File: config.mk
export PLATFORM = ihp-sg13g2
export DESIGN_NAME = zeroskip_tile_ctrl
export DESIGN_NICKNAME = d
export VERILOG_FILES = /design/src/rtl/zeroskip_tile_ctrl.sv
export SDC_FILE = /design/constraint.sdc
export NUM_CORES = 1
export LEC_CHECK = 0
export BUFFER_PORTS_ARGS = -buffer_cell sg13g2_buf_1
export CAP_MARGIN = 5
export CORE_ASPECT_RATIO = 1.1
export CORE_UTILIZATION = 30
export CTS_CLUSTER_SIZE = 4
export DETAILED_ROUTE_END_ITERATION = 8
export PLACE_DENSITY_LB_ADDON = 0.2
export SKIP_CTS_REPAIR_TIMING = 1
export SKIP_LAST_GASP = 1
export SYNTH_ARGS = -nofsm -noshare
export SYNTH_HDL_FRONTEND = slang
export SYNTH_SLANG_ARGS = --single-unit
export TNS_END_PERCENT = 5
File: constraint.sdc
create_clock -name clk -period 2.4 [get_ports clk]
set_input_delay 0.12 -clock clk [delete_from_list [all_inputs] [get_ports clk]]
set_output_delay 0.12 -clock clk [all_outputs]
set_load 0.01 [all_outputs]
File: src/rtl/zeroskip_tile_ctrl.sv
// Tile sequencer for the zero-skip MAC row.
// It gates the input beat stream into the row and inserts one zero pad beat
// for odd-length 8:32 tiles. It also counts encoded output beats, flags the
// last one, and pulses done once the tile has drained.
module zeroskip_tile_ctrl #(
  parameter int CNT_W = 16
) (
  input  logic             clk,
  input  logic             rst_n,
  input  logic             start_i,
  input  logic             cfg_nz_sel_i,
  input  logic [CNT_W-1:0] cfg_beats_i,
  output logic             busy_o,
  output logic             done_o,
  output logic             group_nz_sel_o,
  input  logic             src_vld_i,
  output logic             src_rdy_o,
  output logic             row_vld_o,
  input  logic             row_rdy_i,
  output logic             row_pad_o,
  input  logic             enc_vld_i,
  input  logic             enc_rdy_i,
  output logic             enc_last_o,
  output logic             ovf_err_o
);

  typedef enum logic [2:0] {
    S_IDLE  = 3'd0,
    S_FEED  = 3'd1,
    S_PAD   = 3'd2,
    S_DRAIN = 3'd3,
    S_DONE  = 3'd4
  } state_e;

  localparam logic [CNT_W-1:0] ONE = CNT_W'(1);

  state_e           state_q, state_d;
  logic             mode_q, mode_d;
  logic [CNT_W-1:0] beats_q, beats_d;
  logic [CNT_W-1:0] exp_q, exp_d;
  logic [CNT_W-1:0] in_cnt_q, in_cnt_d;
  logic [CNT_W-1:0] out_cnt_q, out_cnt_d;
  logic             ovf_q, ovf_d;

  logic             start_ok_s;
  logic             in_xfer_s;
  logic             in_last_s;
  logic             out_hs_s;
  logic             counting_s;
  logic             out_full_s;
  logic             out_done_s;
  logic [CNT_W-1:0] exp_calc_s;

  // Output-beat target: halving in 8:32 mode rounds up so the pad beat is counted.
  // The sum cannot exceed 2^(CNT_W-1), so it never wraps.
  assign exp_calc_s = cfg_nz_sel_i ? cfg_beats_i
                                   : ((cfg_beats_i >> 1) + {{(CNT_W-1){1'b0}}, cfg_beats_i[0]});

  assign start_ok_s = (state_q == S_IDLE) && start_i;
  assign in_xfer_s  = (state_q == S_FEED) && src_vld_i && row_rdy_i;
  assign in_last_s  = in_xfer_s && (in_cnt_q == (beats_q - ONE));
  assign out_hs_s   = enc_vld_i && enc_rdy_i;
  assign counting_s = (state_q == S_FEED) || (state_q == S_PAD) || (state_q == S_DRAIN);
  assign out_full_s = (out_cnt_q == exp_q);
  assign out_done_s = out_full_s || (out_hs_s && (out_cnt_q == (exp_q - ONE)));

  assign enc_last_o     = busy_o && (out_cnt_q == (exp_q - ONE));
  assign ovf_err_o      = ovf_q;
  assign group_nz_sel_o = mode_q;

  // State register.
  always_ff @(posedge clk or negedge rst_n) begin
    if (!rst_n) begin
      state_q <= S_IDLE;
    end else begin
      state_q <= state_d;
    end
  end

  // Next-state logic; output completion seen early is resolved in DRAIN.
  always_comb begin
    state_d = state_q;
    case (state_q)
      S_IDLE: begin
        if (start_i) begin
          state_d = (cfg_beats_i == '0) ? S_DONE : S_FEED;
        end else begin
          state_d = S_IDLE;
        end
      end
      S_FEED: begin
        if (in_last_s) begin
          state_d = (!mode_q && beats_q[0]) ? S_PAD : S_DRAIN;
        end else begin
          state_d = S_FEED;
        end
      end
      S_PAD: begin
        if (row_rdy_i) begin
          state_d = S_DRAIN;
        end else begin
          state_d = S_PAD;
        end
      end
      S_DRAIN: begin
        if (out_done_s) begin
          state_d = S_DONE;
        end else begin
          state_d = S_DRAIN;
        end
      end
      S_DONE:  state_d = S_IDLE;
      default: state_d = S_IDLE;
    endcase
  end

  // Handshake gating and status outputs decoded from the current state.
  always_comb begin
    row_vld_o = 1'b0;
    src_rdy_o = 1'b0;
    row_pad_o = 1'b0;
    busy_o    = 1'b1;
    done_o    = 1'b0;
    case (state_q)
      S_IDLE: busy_o = 1'b0;
      S_FEED: begin
        row_vld_o = src_vld_i;
        src_rdy_o = row_rdy_i;
      end
      S_PAD: begin
        row_vld_o = 1'b1;
        row_pad_o = 1'b1;
      end
      S_DRAIN: busy_o = 1'b1;
      S_DONE:  done_o = 1'b1;
      default: busy_o = 1'b0;
    endcase
  end

  // Tile configuration latch and beat counters.
  // out_cnt saturates at the target; any handshake beyond it raises ovf.
  always_comb begin
    mode_d    = mode_q;
    beats_d   = beats_q;
    exp_d     = exp_q;
    in_cnt_d  = in_cnt_q;
    out_cnt_d = out_cnt_q;
    ovf_d     = ovf_q;
    if (start_ok_s) begin
      mode_d    = cfg_nz_sel_i;
      beats_d   = cfg_beats_i;
      exp_d     = exp_calc_s;
      in_cnt_d  = '0;
      out_cnt_d = '0;
      ovf_d     = 1'b0;
    end else begin
      if (in_xfer_s) begin
        in_cnt_d = in_cnt_q + ONE;
      end else begin
        in_cnt_d = in_cnt_q;
      end
      if (out_hs_s && counting_s && !out_full_s) begin
        out_cnt_d = out_cnt_q + ONE;
      end else begin
        out_cnt_d = out_cnt_q;
      end
      if (out_hs_s && ((state_q == S_IDLE) || out_full_s)) begin
        ovf_d = 1'b1;
      end else begin
        ovf_d = ovf_q;
      end
    end
  end

  // Datapath registers.
  always_ff @(posedge clk or negedge rst_n) begin
    if (!rst_n) begin
      mode_q    <= 1'b0;
      beats_q   <= '0;
      exp_q     <= '0;
      in_cnt_q  <= '0;
      out_cnt_q <= '0;
      ovf_q     <= 1'b0;
    end else begin
      mode_q    <= mode_d;
      beats_q   <= beats_d;
      exp_q     <= exp_d;
      in_cnt_q  <= in_cnt_d;
      out_cnt_q <= out_cnt_d;
      ovf_q     <= ovf_d;
    end
  end

endmodule

File: ihp-sg13g2_excerpts/config.mk
# Some lines of ihp-sg13g2/config.mk
# A value set with ?= is a default, which the design's own settings replace.
export DONT_USE_CELLS += \
sg13g2_lgcp_1 \
sg13g2_sighold \
sg13g2_slgcp_1 \
sg13g2_dfrbp_2
export MIN_ROUTING_LAYER    ?= Metal2
export MAX_ROUTING_LAYER    ?= Metal5
File: ihp-sg13g2_excerpts/tech.lef
# Some lines of ihp-sg13g2/lef/sg13g2_tech.lef
LAYER Metal1
  TYPE ROUTING ;
  DIRECTION HORIZONTAL ;
  PITCH 0.42 ;
  WIDTH 0.16 ;
END Metal1
LAYER Metal2
  TYPE ROUTING ;
  DIRECTION VERTICAL ;
  PITCH 0.48 ;
  WIDTH 0.20 ;
END Metal2
LAYER Metal3
  TYPE ROUTING ;
  DIRECTION HORIZONTAL ;
  PITCH 0.42 ;
  WIDTH 0.20 ;
END Metal3
LAYER Metal4
  TYPE ROUTING ;
  DIRECTION VERTICAL ;
  PITCH 0.48 ;
  WIDTH 0.20 ;
END Metal4
LAYER Metal5
  TYPE ROUTING ;
  DIRECTION HORIZONTAL ;
  PITCH 0.42 ;
  WIDTH 0.20 ;
END Metal5
# Some lines of ihp-sg13g2/lef/sg13g2_stdcell.lef
SITE CoreSite
  CLASS CORE ;
  SIZE 0.48 BY 3.78 ;
END CoreSite
File: ihp-sg13g2_excerpts/setRC.tcl
# Some lines of ihp-sg13g2/setRC.tcl
# Resistance in kohm and capacitance in pF, per um of wire. Final timing uses extracted values instead.
set_layer_rc -layer Metal2 -resistance 2.53519E-03 -capacitance 1.69121E-04
set_layer_rc -layer Metal3 -resistance 1.54329E-03 -capacitance 1.82832E-04
set_layer_rc -layer Metal4 -resistance 6.31424E-04 -capacitance 1.66454E-04
set_layer_rc -layer Metal5 -resistance 6.84051E-04 -capacitance 8.57431E-05
set_wire_rc -signal -resistance 2.07259E-03 -capacitance 1.73072E-04
set_wire_rc -clock -resistance 2.48603E-03 -capacitance 1.44812E-04
File: ihp-sg13g2_excerpts/cells.lib
/* Excerpt of the cell library that the flow read, with its values unchanged. It holds, for a
   selection of cell families, the type with the most instances after synthesis of run 1. It also
   covers part of the worst setup path after synthesis of run 1. Some of that path's arcs have their
   delay table, in full. The other tables are samples, cut to their first index points. Everything
   else is left out. */
/* ihp-sg13g2/lib/sg13g2_stdcell_typ_1p20V_25C.lib */
library (sg13g2_stdcell_typ_1p20V_25C) {
  delay_model : table_lookup;
  capacitive_load_unit (1,pf);
  leakage_power_unit : "1pW";
  time_unit : "1ns";
  voltage_unit : "1V";
  nom_temperature : 25;
  nom_voltage : 1.2;
  operating_conditions (sg13g2_stdcell_typ_1p20V_25C) {
    process : 1;
    temperature : 25;
    voltage : 1.2;
  }
  power_lut_template (POWER_7x7ds1) {
    variable_1 : input_transition_time;
    variable_2 : total_output_net_capacitance;
  }
  lu_table_template (TIMING_DELAY_7x7ds1) {
    variable_1 : input_net_transition;
    variable_2 : total_output_net_capacitance;
  }
  power_lut_template (passive_POWER_7x1ds1) {
    variable_1 : input_transition_time;
  }
  cell (sg13g2_buf_2) {
    area : 9.072;
    pin (X) {
      direction : "output";
      function : "A";
      timing () {
        related_pin : "A";
        timing_sense : positive_unate;
        timing_type : combinational;
        cell_rise (TIMING_DELAY_7x7ds1) {
          index_1 ("0.0186, 0.0966, 0.174, 0.3294, 0.6408, 1.263, 2.5074");
          index_2 ("0.001, 0.0468, 0.078, 0.1296, 0.216, 0.36, 0.6");
          values ( \
            "0.0560683, 0.126202, 0.169967, 0.241918, 0.362315, 0.562233, 0.895548", \
            "0.0935084, 0.164723, 0.20844, 0.280341, 0.400506, 0.601202, 0.934418", \
            "0.117733, 0.190429, 0.234213, 0.306203, 0.42641, 0.626761, 0.960431", \
            "0.152792, 0.229717, 0.272788, 0.344359, 0.46425, 0.664215, 0.997503", \
            "0.200937, 0.287749, 0.330368, 0.401223, 0.520785, 0.719891, 1.05289", \
            "0.26609, 0.368462, 0.411913, 0.48229, 0.601108, 0.800279, 1.13212", \
            "0.354724, 0.48041, 0.528316, 0.600564, 0.719995, 0.917843, 1.24889" \
          );
        }
      }
    }
    pin (A) {
      direction : "input";
      capacitance : 0.00261926;
    }
  }
  cell (sg13g2_dfrbpq_1) {
    area : 48.9888;
    cell_leakage_power : 510.516;
    pin (Q) {
      direction : "output";
      function : "IQ";
      timing () {
        related_pin : "CLK";
        timing_sense : non_unate;
        timing_type : rising_edge;
        cell_fall (TIMING_DELAY_7x7ds1) {
          index_1 ("0.0186, 0.0966, 0.174, 0.3294, 0.6408, 1.263, 2.5074");
          index_2 ("0.001, 0.0234, 0.039, 0.0648, 0.108, 0.18, 0.3");
          values ( \
            "0.154285, 0.209118, 0.243731, 0.300859, 0.396453, 0.555453, 0.820278", \
            "0.191894, 0.246853, 0.281603, 0.338701, 0.434144, 0.593605, 0.857955", \
            "0.217177, 0.272107, 0.306819, 0.363899, 0.459339, 0.618299, 0.883161", \
            "0.253708, 0.308658, 0.343414, 0.400468, 0.495945, 0.654813, 0.919667", \
            "0.304544, 0.359502, 0.394272, 0.451322, 0.546755, 0.705678, 0.97054", \
            "0.373717, 0.428682, 0.463415, 0.520528, 0.615938, 0.774976, 1.03977", \
            "0.460282, 0.51517, 0.549932, 0.607023, 0.702482, 0.861511, 1.12629" \
          );
        }
      }
    }
    pin (CLK) {
      direction : "input";
      capacitance : 0.00276968;
      internal_power () {
        rise_power (passive_POWER_7x1ds1) {
          index_1 ("0.0186, 0.0966");
          values ( \
            "0.0110468, 0.0106605" \
          );
        }
      }
    }
    pin (D) {
      direction : "input";
      capacitance : 0.00141962;
    }
    pin (RESET_B) {
      direction : "input";
      capacitance : 0.00508666;
    }
    ff (IQ,IQN) {
      clear : "RESET_B'";
      clocked_on : "CLK";
      next_state : "D";
    }
  }
  cell (sg13g2_nand2_1) {
    area : 7.2576;
    cell_leakage_power : 81.2456;
    pin (Y) {
      direction : "output";
      function : "!(A*B)";
    }
    pin (A) {
      direction : "input";
      capacitance : 0.00288593;
    }
    pin (B) {
      direction : "input";
      capacitance : 0.00297812;
    }
  }
  cell (sg13g2_nand4_1) {
    area : 10.8864;
    pin (Y) {
      direction : "output";
      function : "!(A*B*C*D)";
      timing () {
        related_pin : "D";
        timing_sense : negative_unate;
        timing_type : combinational;
        cell_fall (TIMING_DELAY_7x7ds1) {
          index_1 ("0.0186, 0.0966, 0.174, 0.3294, 0.6408, 1.263, 2.5074");
          index_2 ("0.001, 0.0234, 0.039, 0.0648, 0.108, 0.18, 0.3");
          values ( \
            "0.0829563, 0.26089, 0.383439, 0.585524, 0.924268, 1.4886, 2.429", \
            "0.108794, 0.289985, 0.412895, 0.615797, 0.954387, 1.51909, 2.45905", \
            "0.1265, 0.313436, 0.436884, 0.639755, 0.978807, 1.54337, 2.48389", \
            "0.15249, 0.354015, 0.480567, 0.684932, 1.02435, 1.58912, 2.53059", \
            "0.187634, 0.422377, 0.557601, 0.77073, 1.11463, 1.68012, 2.62139", \
            "0.228723, 0.531543, 0.685669, 0.918641, 1.28188, 1.86062, 2.80524", \
            "0.284925, 0.693449, 0.885356, 1.15815, 1.56272, 2.18255, 3.1595" \
          );
        }
      }
    }
    pin (A) {
      direction : "input";
      capacitance : 0.00287103;
    }
    pin (B) {
      direction : "input";
      capacitance : 0.00301034;
    }
    pin (C) {
      direction : "input";
      capacitance : 0.00302907;
    }
    pin (D) {
      direction : "input";
      capacitance : 0.00299934;
    }
  }
  cell (sg13g2_nor2_1) {
    area : 7.2576;
    cell_leakage_power : 82.9235;
    pin (Y) {
      direction : "output";
      function : "!(A+B)";
      internal_power () {
        related_pin : "B";
        rise_power (POWER_7x7ds1) {
          index_1 ("0.0186, 0.0966, 0.174");
          index_2 ("0.001, 0.0234");
          values ( \
            "0.00214703, 0.00254861", \
            "0.00206685, 0.00230515", \
            "0.00221496, 0.00228389" \
          );
        }
      }
    }
    pin (A) {
      direction : "input";
      capacitance : 0.00304068;
    }
    pin (B) {
      direction : "input";
      capacitance : 0.00291906;
    }
  }
}
* After elaboration in Yosys (flattened, before gate mapping)
Index checks and enable logic that the tools add are counted.
** Cells by class
- Add/sub/neg operators :: 5
- Equal/unequal tests :: 7
- Muxes and demuxes :: 19
- Reductions and logical operators :: 23
** Operators by type and width (count)
- two-way mux 16 bit :: 5
- == test 16 bit :: 3
- adder 16 x 1 -> 16 bit (second input constant) :: 2
- subtractor 16 x 1 -> 16 bit (second input constant) :: 2
- adder 15 x 1 -> 16 bit :: 1
- zero test 16 bit :: 1
- case mux 3 bit (4 select lines) :: 1
- logical AND 1 bit :: 11
- two-way mux 3 bit :: 3
- two-way mux 1 bit :: 8
- == test 3 x 2 -> 1 bit (second input constant) :: 2
- nonzero test 2 bit :: 3
- logical OR 1 bit :: 4
- OR reduction 4 bit :: 1
- == test 3 x 1 -> 1 bit (second input constant) :: 1
- == test 3 bit (second input constant) :: 1
- zero test 3 bit :: 1
- zero test 1 bit :: 2
- two-way mux 2 bit :: 1
- case mux 1 bit (2 select lines) :: 1
** Storage, ports and cells
- Flip-flop bits (word level) :: 69
- Input port bits :: 24
- Output and inout port bits :: 8
- Logic and storage cells :: 61

* Longest topological paths before layout
Gate-level depths: netlist of run 1.
- Word-level depth :: 7
- Mapped depth :: 10
- Depth with buffers taken out :: 7

* Least setup slack after synthesis of run 1
OpenSTA, ideal clock, no wires.
- Path kind :: reg2reg
- Start point :: register state_q[2]
- End point :: register in_cnt_q[14]
- Setup time :: 0.122 ns
- Data arrival time :: 1.298 ns
- Required time :: 2.278 ns
- Slack :: 0.979 ns
- Cell stages (with the launch flop) :: 11
- Path buffers :: 3
- Clock period less this slack :: 1.421 ns
- Cells stage by stage :: dfrbpq_1 > buf_2 > nor2_1 > and4_1 > buf_2 > and4_1 > and4_1 > buf_1 > nand4_1 > xor2_1 > nor2_1
** On the way
- Word-level cells in the longest chain between the ends :: 4
- Elaborated cells on any way between the ends :: 7
- Classes of those cells :: eq/ne (1); mux (1); reduce/logical (5)
** RTL lines
- from (decl) :: line 37 : state_e state_q, state_d;
- from (signal assigned) :: line 76 : state_q <= state_d;
- == test 3 x 1 -> 1 bit :: line 60 : assign in_xfer_s = (state_q == S_FEED) && src_vld_i && row_rdy_i;
- logical AND 1 bit (2 in a row) :: line 60
- nonzero test 2 bit (no line)
- to (signal assigned) :: line 188 : in_cnt_q <= in_cnt_d;
- to (decl) :: line 41 : logic [CNT_W-1:0] in_cnt_q, in_cnt_d;
Several ways; a longest one is shown, not always the timed one.
A chain may end at the register's enable or synchronous reset.

* Worst setup path after layout of run 1
- Start point :: register exp_q[5]
- End point :: output enc_last_o
** On the way
- Word-level cells in the longest chain between the ends :: 3
** RTL lines
- from (decl) :: line 40 : logic [CNT_W-1:0] exp_q, exp_d;
- from (signal assigned) :: line 187 : exp_q <= exp_d;
- subtractor 16 x 1 -> 16 bit :: line 67 : assign enc_last_o = busy_o && (out_cnt_q == (exp_q - ONE));
- == test 16 bit :: line 67
- logical AND 1 bit :: line 67
- to (decl) :: line 23 : output logic enc_last_o,
Every way passes these cells.

* The excerpt's cells in the synthesized netlist of run 1
** Instances and area
- dfrbpq_1 :: count 69, area of all instances 3380.2 um^2
- nor2_1 :: count 55, area of all instances 399.2 um^2
- nand2_1 :: count 43, area of all instances 312.1 um^2
- nand4_1 :: count 21, area of all instances 228.6 um^2
- buf_2 :: count 4, area of all instances 36.3 um^2
- other types (28) :: count 368, area of all instances 4091.2 um^2
- total :: count 560, area of all instances 8447.6 um^2

* Slew, load and delay along the worst setup path after synthesis of run 1
OpenSTA, ideal clock, no wires.
** Start of the path
- Path kind :: reg2reg
- Launch clock arrival :: 0.0000 ns
** Arc by arc
- dfrbpq_1 :: pins CLK -> Q, transitions rise -> fall, slew at the input 0.0000 ns, load 0.0026 pF, cell delay 0.1492 ns, output arrival 0.1492 ns
- buf_2 :: pins A -> X, transitions fall -> fall, slew at the input 0.0190 ns, load 0.0227 pF, cell delay 0.0904 ns, output arrival 0.2396 ns
- nor2_1 :: pins B -> Y, transitions fall -> rise, slew at the input 0.0472 ns, load 0.0051 pF, cell delay 0.0692 ns, output arrival 0.3087 ns
- and4_1 :: pins D -> X, transitions rise -> rise, slew at the input 0.0658 ns, load 0.0027 pF, cell delay 0.1627 ns, output arrival 0.4715 ns
- buf_2 :: pins A -> X, transitions rise -> rise, slew at the input 0.0377 ns, load 0.0165 pF, cell delay 0.0890 ns, output arrival 0.5605 ns
- and4_1 :: pins D -> X, transitions rise -> rise, slew at the input 0.0457 ns, load 0.0076 pF, cell delay 0.1740 ns, output arrival 0.7345 ns
- and4_1 :: pins C -> X, transitions rise -> rise, slew at the input 0.0570 ns, load 0.0023 pF, cell delay 0.1544 ns, output arrival 0.8889 ns
- buf_1 :: pins A -> X, transitions rise -> rise, slew at the input 0.0368 ns, load 0.0176 pF, cell delay 0.1061 ns, output arrival 0.9950 ns
- nand4_1 :: pins D -> Y, transitions rise -> fall, slew at the input 0.0807 ns, load 0.0050 pF, cell delay 0.1362 ns, output arrival 1.1312 ns
- xor2_1 :: pins B -> X, transitions fall -> fall, slew at the input 0.1035 ns, load 0.0028 pF, cell delay 0.1192 ns, output arrival 1.2504 ns
- nor2_1 :: pins B -> Y, transitions fall -> rise, slew at the input 0.0530 ns, load 0.0014 pF, cell delay 0.0480 ns, output arrival 1.2984 ns
** At the end point
- Data arrival time :: 1.2984 ns
- Required time :: 2.2778 ns
- Slack :: 0.9793 ns

==> Flow_metrics.wiki, run 1 <==
{| class="wikitable"
! Metric !! Value
|-
| Launch instance of the worst min-delay path || cfg_beats_i[4]
|-
| Max-fanout violation count || 1
|-
| DRC errors left || 0
|-
| Multi-input combinational cell area || about 4600 µm²
|-
| Cell family with the largest share of critical-path delay || simple AND/OR/NAND/NOR gates
|-
| Max Cap Viol || 0
|-
| Cell Pwr Density || about 530 nW/µm²
|-
| Wire length per cell || between 20 and 30 µm
|-
| Worst relative slew slack || slightly below 90%
|-
| Clock Sinks || 69
|-
| Final cycle utilization of the critical path || 78.2%
|-
| CTS Buffer Depth || 2
|-
| Syn_nets || slightly below 600
|-
| Number of vias per cell || ~6.4
|-
| Core Area || 27700 µm²
|-
| TritonCTS Buffers || 17
|-
| Clock Tree Root || buf_8
|-
| Actual transition at the worst max-transition pin || 0.323 ns
|-
| Count of unique library cells instantiated by Yosys || 33
|-
| Area used by sequential logic in the layout || ~3400 µm²
|-
| Area growth from synthesis to layout || 10.5%
|-
| Final-stage net count || approximately 620
|-
| Final count of hold timing violations || 0
|-
| Path type of the worst setup path || flip-flop to output port
|-
| Rows || 46
|-
| Maximum VDD drop || 20.8 mV
|-
| Initial standard-cell utilization of the core || 30.5%
|-
| Largest stage delay on the critical path || around 0.32 ns
|-
| Number of antenna violations at the first check in global routing || 0
|-
| Initial DRC count || approximately 180
|-
| Total power || between 4 and 5 mW
|-
| Topmost layer with routed signal wires || Metal5
|-
| Leakage dissipation || between 1000 and 1500 nW
|-
| Number of H-tree levels || 4
|-
| Buffers plus inverters on the worst setup path || 1
|-
| Setup skew after layout || 0.00676 ns
|-
| Number of placed I/O pins || 32
|-
| Pre-CTS setup slack || between 0.6 and 0.7 ns
|-
| Most frequent cells in the layout || dfrbpq_1, buf_1, nor2_1
|-
| Crit-path cells || nor4_2, nand4_1, xnor2_1, nor4_2, nand2_1, a21oi_1, and4_1, buf_1
|-
| Die width || about 200 µm
|-
| Gp weighted congestion || ~0.5
|-
| # Taps || 0
|-
| Failing checks || fanout limit
|-
| Synth Cell Area || around 8400 µm²
|-
| Peak fanout along the critical path || 7
|-
| Final critical delay including setup and external delays || 1.88 ns
|-
| Result of the run || complete, but fails checks
|-
| Sequential area share after synthesis || between 40 and 50%
|-
| Avg Inst Size Synth || between 15 and 20 µm²
|-
| Insertion delay to the later sink of the worst-skew pair || 0.30 ns
|-
| Final core area utilization || 33.7%
|-
| Total gr overflow || 0
|-
| Crit. End Element || output port
|-
| Number of setup violations in the final report || 0
|-
| DP HPWL || ~13000 µm
|-
| Routed wire length on Metal3 || around 7700 µm
|-
| Fraction of layout instances using a drive strength above 1 || under 10%
|-
| Most repeated library cell on the critical path || nor4_2
|-
| RSZ-0062 raised after global routing || no
|-
| Overall global routing resource usage || 5.50%
|-
| Filler cells || around 1.8k
|-
| Hold WC Path Type || input pin to flip-flop
|-
| Number of nets still failing antenna checks after routing || 0
|-
| Required arrival time at the worst endpoint || 2.28 ns
|-
| Global-route wire length before repair || between 20000 and 30000 µm
|-
| Die Footprint || between 40000 and 50000 µm²
|-
| Via Count || between 3k and 4k
|-
| Wl on Metal2 || around 8000 µm
|-
| CP arrival || 1.76 ns
|-
| Final Routed Wirelength || roughly 16000 µm
|-
| Cells after Synth || 560
|-
| Chip height || about 210 µm
|-
| Clock-pin slew on the worst setup and hold paths || 0.03 ns
|-
| Worst reg2reg startpoint || beats_q[0]
|-
| Clock tree from TritonCTS || done
|-
| Setup total negative slack || 0 ns
|-
| Antenna diodes || 0
|-
| Total of warnings raised by yosys || 1
|-
| Slowest stage cell on the critical path || nor4_2
|-
| Top achievable clock speed || approximately 0.53 GHz
|-
| Pin count of the biggest net entering global routing || 17
|-
| Main flop type after synthesis || dfrbpq_1
|-
| Final Worst Setup Slack || between 0.5 and 0.6 ns
|-
| Via count of the first global-routing pass || between 4k and 5k
|-
| Amount of wire on Metal4 after detailed routing || just over 400 µm
|-
| Number of flip-flops and latches in the synthesized netlist || 69
|-
| Critical path startpoint category || flip-flop
|-
| Pre-Repair DR Iteration Count || 4
|-
| Most common cell after layout, fill and taps aside || dfrbpq_1
|-
| Port Buffers || 31
|-
| Total count of max-transition violations in the final report || 0
|-
| CP Launch Point || exp_q[5]
|}
==> flip-flops by register name, indices dropped and copies added (netlist names) <==
signal / cells
state_q: 3
ovf_err_o: 1
beats_q: 16
group_nz_sel_o: 1
exp_q: 16
out_cnt_q: 16
in_cnt_q: 16
==> cells by family (layout without fill, tap and decap cells) <==
family / after synthesis / in the layout / synth area share (%)
AOI/OAI and AO/OA: 80 / 80 / 9.40
muxes: 26 / 26 / 5.63
and+or+nand+nor: 254 / 254 / 27.9
DFF: 69 / 69 / 40.0
xor gates and xnor gates: 66 / 66 / 11.3
buffers and inverters: 65 / 112 / 5.76
==> Yosys cell counts, drive strengths merged, types with 7 or more instances <==
library cell | n | area share, %
and2 | 15 | 1.6
nand2b | 9 | 0.97
xor2 | 28 | 4.8
nand3 | 18 | 1.9
nand4 | 21 | 2.7
a21o | 8 | 1.2
mux2 | 26 | 5.6
nor4 | 21 | 3.2
xnor2 | 38 | 6.5
a22oi | 7 | 0.90
a21oi | 25 | 2.7
nand2 | 43 | 3.7
buf | 40 | 4.1
nor3 | 25 | 2.9
o21ai | 36 | 3.9
dfrbpq | 69 | 40
inv | 25 | 1.6
nor2b | 20 | 2.1
nor2 | 55 | 4.7
==> worst paths after layout <==
kind / end / slack [ns] / cells past startpoint
max: enc_last_o / 0.52 / 8
min: beats_q[4] / 0.05 / 3
max reg2reg: state_q[0] / 0.69 / 7
min reg2reg: ovf_err_o / 0.29 / 2
max in group asynchronous: exp_q[6] / 1.63 / 4
min in group asynchronous: out_cnt_q[9] / 0.18 / 1
==> area by class of cell <==
| class | instances | share of cell area [%] |
|---|---|---|
| clock buffer | 17 | 8.02 |
| multi-input combinational | 426 | 49.1 |
| timing repair buffer | 59 | 4.62 |
| clock inverter | 11 | 0.641 |
| inverter | 25 | 1.46 |
| sequential | 69 | 36.2 |
==> report_power, final <==
group          total (mW)  internal (mW)  switching (mW)
logic                1.19          0.583           0.605
clock network        1.43           1.01           0.421
registers            2.37           2.06           0.310
total                4.99           3.65            1.34
==> routing by layer <==
metal   GRT usage [%]  up-vias
Metal5              0        -
Metal4         0.0863        4
Metal3           9.19       78
Metal2           13.2     1742
Metal1              -     2064
==> worst reg2reg max path, delay by kind of cell (launching register included) <==
family	cells	stage delay (ns)
mux	1	0.14
flops	1	0.22
simple gates	5	1.09
compound gates	1	0.14
==> metrics by stage <==
step	hold slack [ns]	cells	area [µm²]
3_5_place_dp	0.287	579	8530
5_1_grt	0.0568	607	9340
3_3_place_gp	0.282	579	8530
2_1_floorplan	0.216	560	8450
6_report	0.0517	607	9340
4_1_cts	0.0360	607	9340
No activity file was read; power rests on OpenSTA's default activity.
==> run 2: changes to the inputs <==
- clock period: 2.4 -> 1.8 ns (I/O delays scaled with it)
==> Flow_metrics.wiki, run 2 (synthesis results as in run 1) <==
{| class="wikitable"
! Metric !! Value
|-
| Pre-CTS setup slack || 0.180 ns (-0.464 ns)
|-
| Initial standard-cell utilization of the core || 30.5% (unchanged)
|-
| Top achievable clock speed || 0.585 GHz
|-
| Final-stage net count || 643 (+3.4%)
|-
| Path type of the worst setup path || flip-flop to output port
|-
| Number of setup violations in the final report || 0 (unchanged)
|-
| Number of vias per cell || 6.39 (-0.31%)
|-
| Max Cap Viol || 0 (unchanged)
|-
| Port Buffers || 31 (unchanged)
|-
| Number of nets still failing antenna checks after routing || 0 (unchanged)
|-
| Multi-input combinational cell area || 4590 µm² (+0.24%)
|-
| Wl on Metal2 || 8320 µm (+1.3%)
|-
| Number of placed I/O pins || 32 (unchanged)
|-
| Antenna diodes || 0 (unchanged)
|-
| Wire length per cell || 26.4 µm (-1.7%)
|-
| Final hold slack || 0.0336 ns (-0.0181 ns)
|-
| Cell Pwr Density || 706 nW/µm² (+32%)
|-
| Area growth from synthesis to layout || 12.7%
|-
| Final count of hold timing violations || 0 (unchanged)
|-
| Filler cells || 1800 (-2.2%)
|-
| Clock-pin slew on the worst setup and hold paths || 0.03 ns (about the same)
|-
| # Taps || 0 (unchanged)
|-
| Final Worst Setup Slack || 0.0917 ns (-0.431 ns)
|-
| Rows || 46 (unchanged)
|-
| Failing checks || fanout limit
|-
| Routed wire length on Metal3 || 7900 µm (+3.2%)
|-
| Die width || 195 µm (unchanged)
|-
| Total power || 6.72 mW (+35%)
|-
| Global-route wire length before repair || 26600 µm (+1.7%)
|-
| Area used by sequential logic in the layout || 3380 µm² (unchanged)
|-
| CP arrival || 1.62 ns (-0.14 ns)
|-
| Overall global routing resource usage || 5.60% (+0.10 points)
|-
| Gp weighted congestion || 0.499 (+1.1%)
|-
| Initial DRC count || 208 (+13%)
|-
| Amount of wire on Metal4 after detailed routing || 338 µm (-16%)
|-
| Pin count of the biggest net entering global routing || 17 (unchanged)
|-
| Peak fanout along the critical path || 4 (-3)
|-
| Hold WC Path Type || input pin to flip-flop
|-
| Maximum VDD drop || 7.46 mV (-64%)
|-
| Final Routed Wirelength || 16600 µm (+1.7%)
|-
| Setup total negative slack || 0 ns (unchanged)
|-
| Topmost layer with routed signal wires || Metal4
|-
| Most common cell after layout, fill and taps aside || buf_1
|-
| Final critical delay including setup and external delays || ~1.7 ns
|-
| Clock tree from TritonCTS || done
|-
| Pre-Repair DR Iteration Count || 4 (unchanged)
|-
| Critical path startpoint category || flip-flop
|-
| Setup skew after layout || 0.00552 ns (-0.00124 ns)
|-
| Result of the run || complete, but fails checks
|-
| Clock Tree Root || buf_8
|-
| Most frequent cells in the layout || buf_1, dfrbpq_1, nor2_1
|-
| Insertion delay to the later sink of the worst-skew pair || 0.30 ns (about the same)
|-
| Fraction of layout instances using a drive strength above 1 || 4.94% (+0.32 points)
|-
| Worst relative slew slack || 89.3% (+2.2 points)
|-
| Number of antenna violations at the first check in global routing || 0 (unchanged)
|-
| Via Count || 4010 (+3.1%)
|-
| CTS Buffer Depth || 2 (unchanged)
|-
| TritonCTS Buffers || 17 (unchanged)
|-
| Final cycle utilization of the critical path || 94.9%
|-
| Chip height || 211 µm (unchanged)
|-
| DRC errors left || 0 (unchanged)
|-
| Non-filler instance count after layout || 628 (+3.5%)
|-
| Die Footprint || 41100 µm² (unchanged)
|-
| Total count of max-transition violations in the final report || 0 (unchanged)
|-
| Cell count after placement || 593 (+2.4%)
|-
| Total gr overflow || 0 (unchanged)
|-
| Required arrival time at the worst endpoint || 1.71 ns (-0.57 ns)
|-
| Max-fanout violation count || 1 (unchanged)
|-
| Core Area || 27700 µm² (unchanged)
|-
| Actual transition at the worst max-transition pin || 0.268 ns (-0.0543 ns)
|-
| Via count of the first global-routing pass || 4155 (+0.44%)
|-
| DP HPWL || 13100 µm (+2.2%)
|-
| Crit. End Element || output port
|-
| Clock Sinks || 69 (unchanged)
|-
| Number of H-tree levels || 4 (unchanged)
|-
| Leakage dissipation || 1180 nW (-0.29%)
|}
[run 2: cell count changes in the layout (fill, tap and decap cells not counted)]
| cell | change |
|---|---|
| nor4_2 | +1 |
| buf_1 | +19 |
| buf_2 | +1 |
| buf_8 | +1 |
| nor4_1 | -1 |
[run 2: per-layer routing]
layer   track usage, %  vias to the layer above
Metal2            13.7                     1849
Metal4               0                        0
Metal1               -                     2106
Metal5               0                        -
Metal3            9.16                       55
[run 2: per-stage QoR]
step,instance area (µm²),utilization (%)
floorplan,8450,-
global placement,8650,31.2
detailed placement,8650,31.2
CTS,9450,34.1
global route,9520,34.4
finish,9520,34.4
[run 2: path summary, 6_finish.rpt]
kind                       depth (start not counted)  slack (ns)      endpoint      startpoint
max                                                8        0.09    enc_last_o        exp_q[6]
min                                                3        0.03    beats_q[4]  cfg_beats_i[4]
max reg2reg                                        8        0.21    state_q[1]        exp_q[6]
min reg2reg                                        2        0.30     ovf_err_o       ovf_err_o
max in group asynchronous                          3        1.21    beats_q[2]           rst_n
min in group asynchronous                          2        0.26  out_cnt_q[9]           rst_n
[run 2: worst max-delay path, cell delays in order (launching register included)]
cell and delay (ns):
dfrbpq_1 0.20, nor4_2 0.24, nand4_1 0.18, xnor2_1 0.14
nor4_2 0.15, nand2_1 0.08, a21oi_1 0.07, and4_1 0.15
buf_1 0.10
[run 2: cell type report]
type                            instances  area share [%]
Multi-Input combinational cell        426            48.2
Sequential cell                        69            35.5
Clock buffer                           17            7.87
Timing Repair Buffer                   80            6.33
Inverter                               25            1.43
Clock inverter                         11           0.629
[run 2: power by group]
part	internal [mW]	switching (mW)	total (mW)
registers	2.74	0.402	3.15
clock network	1.35	0.563	1.91
logic	0.829	0.838	1.67
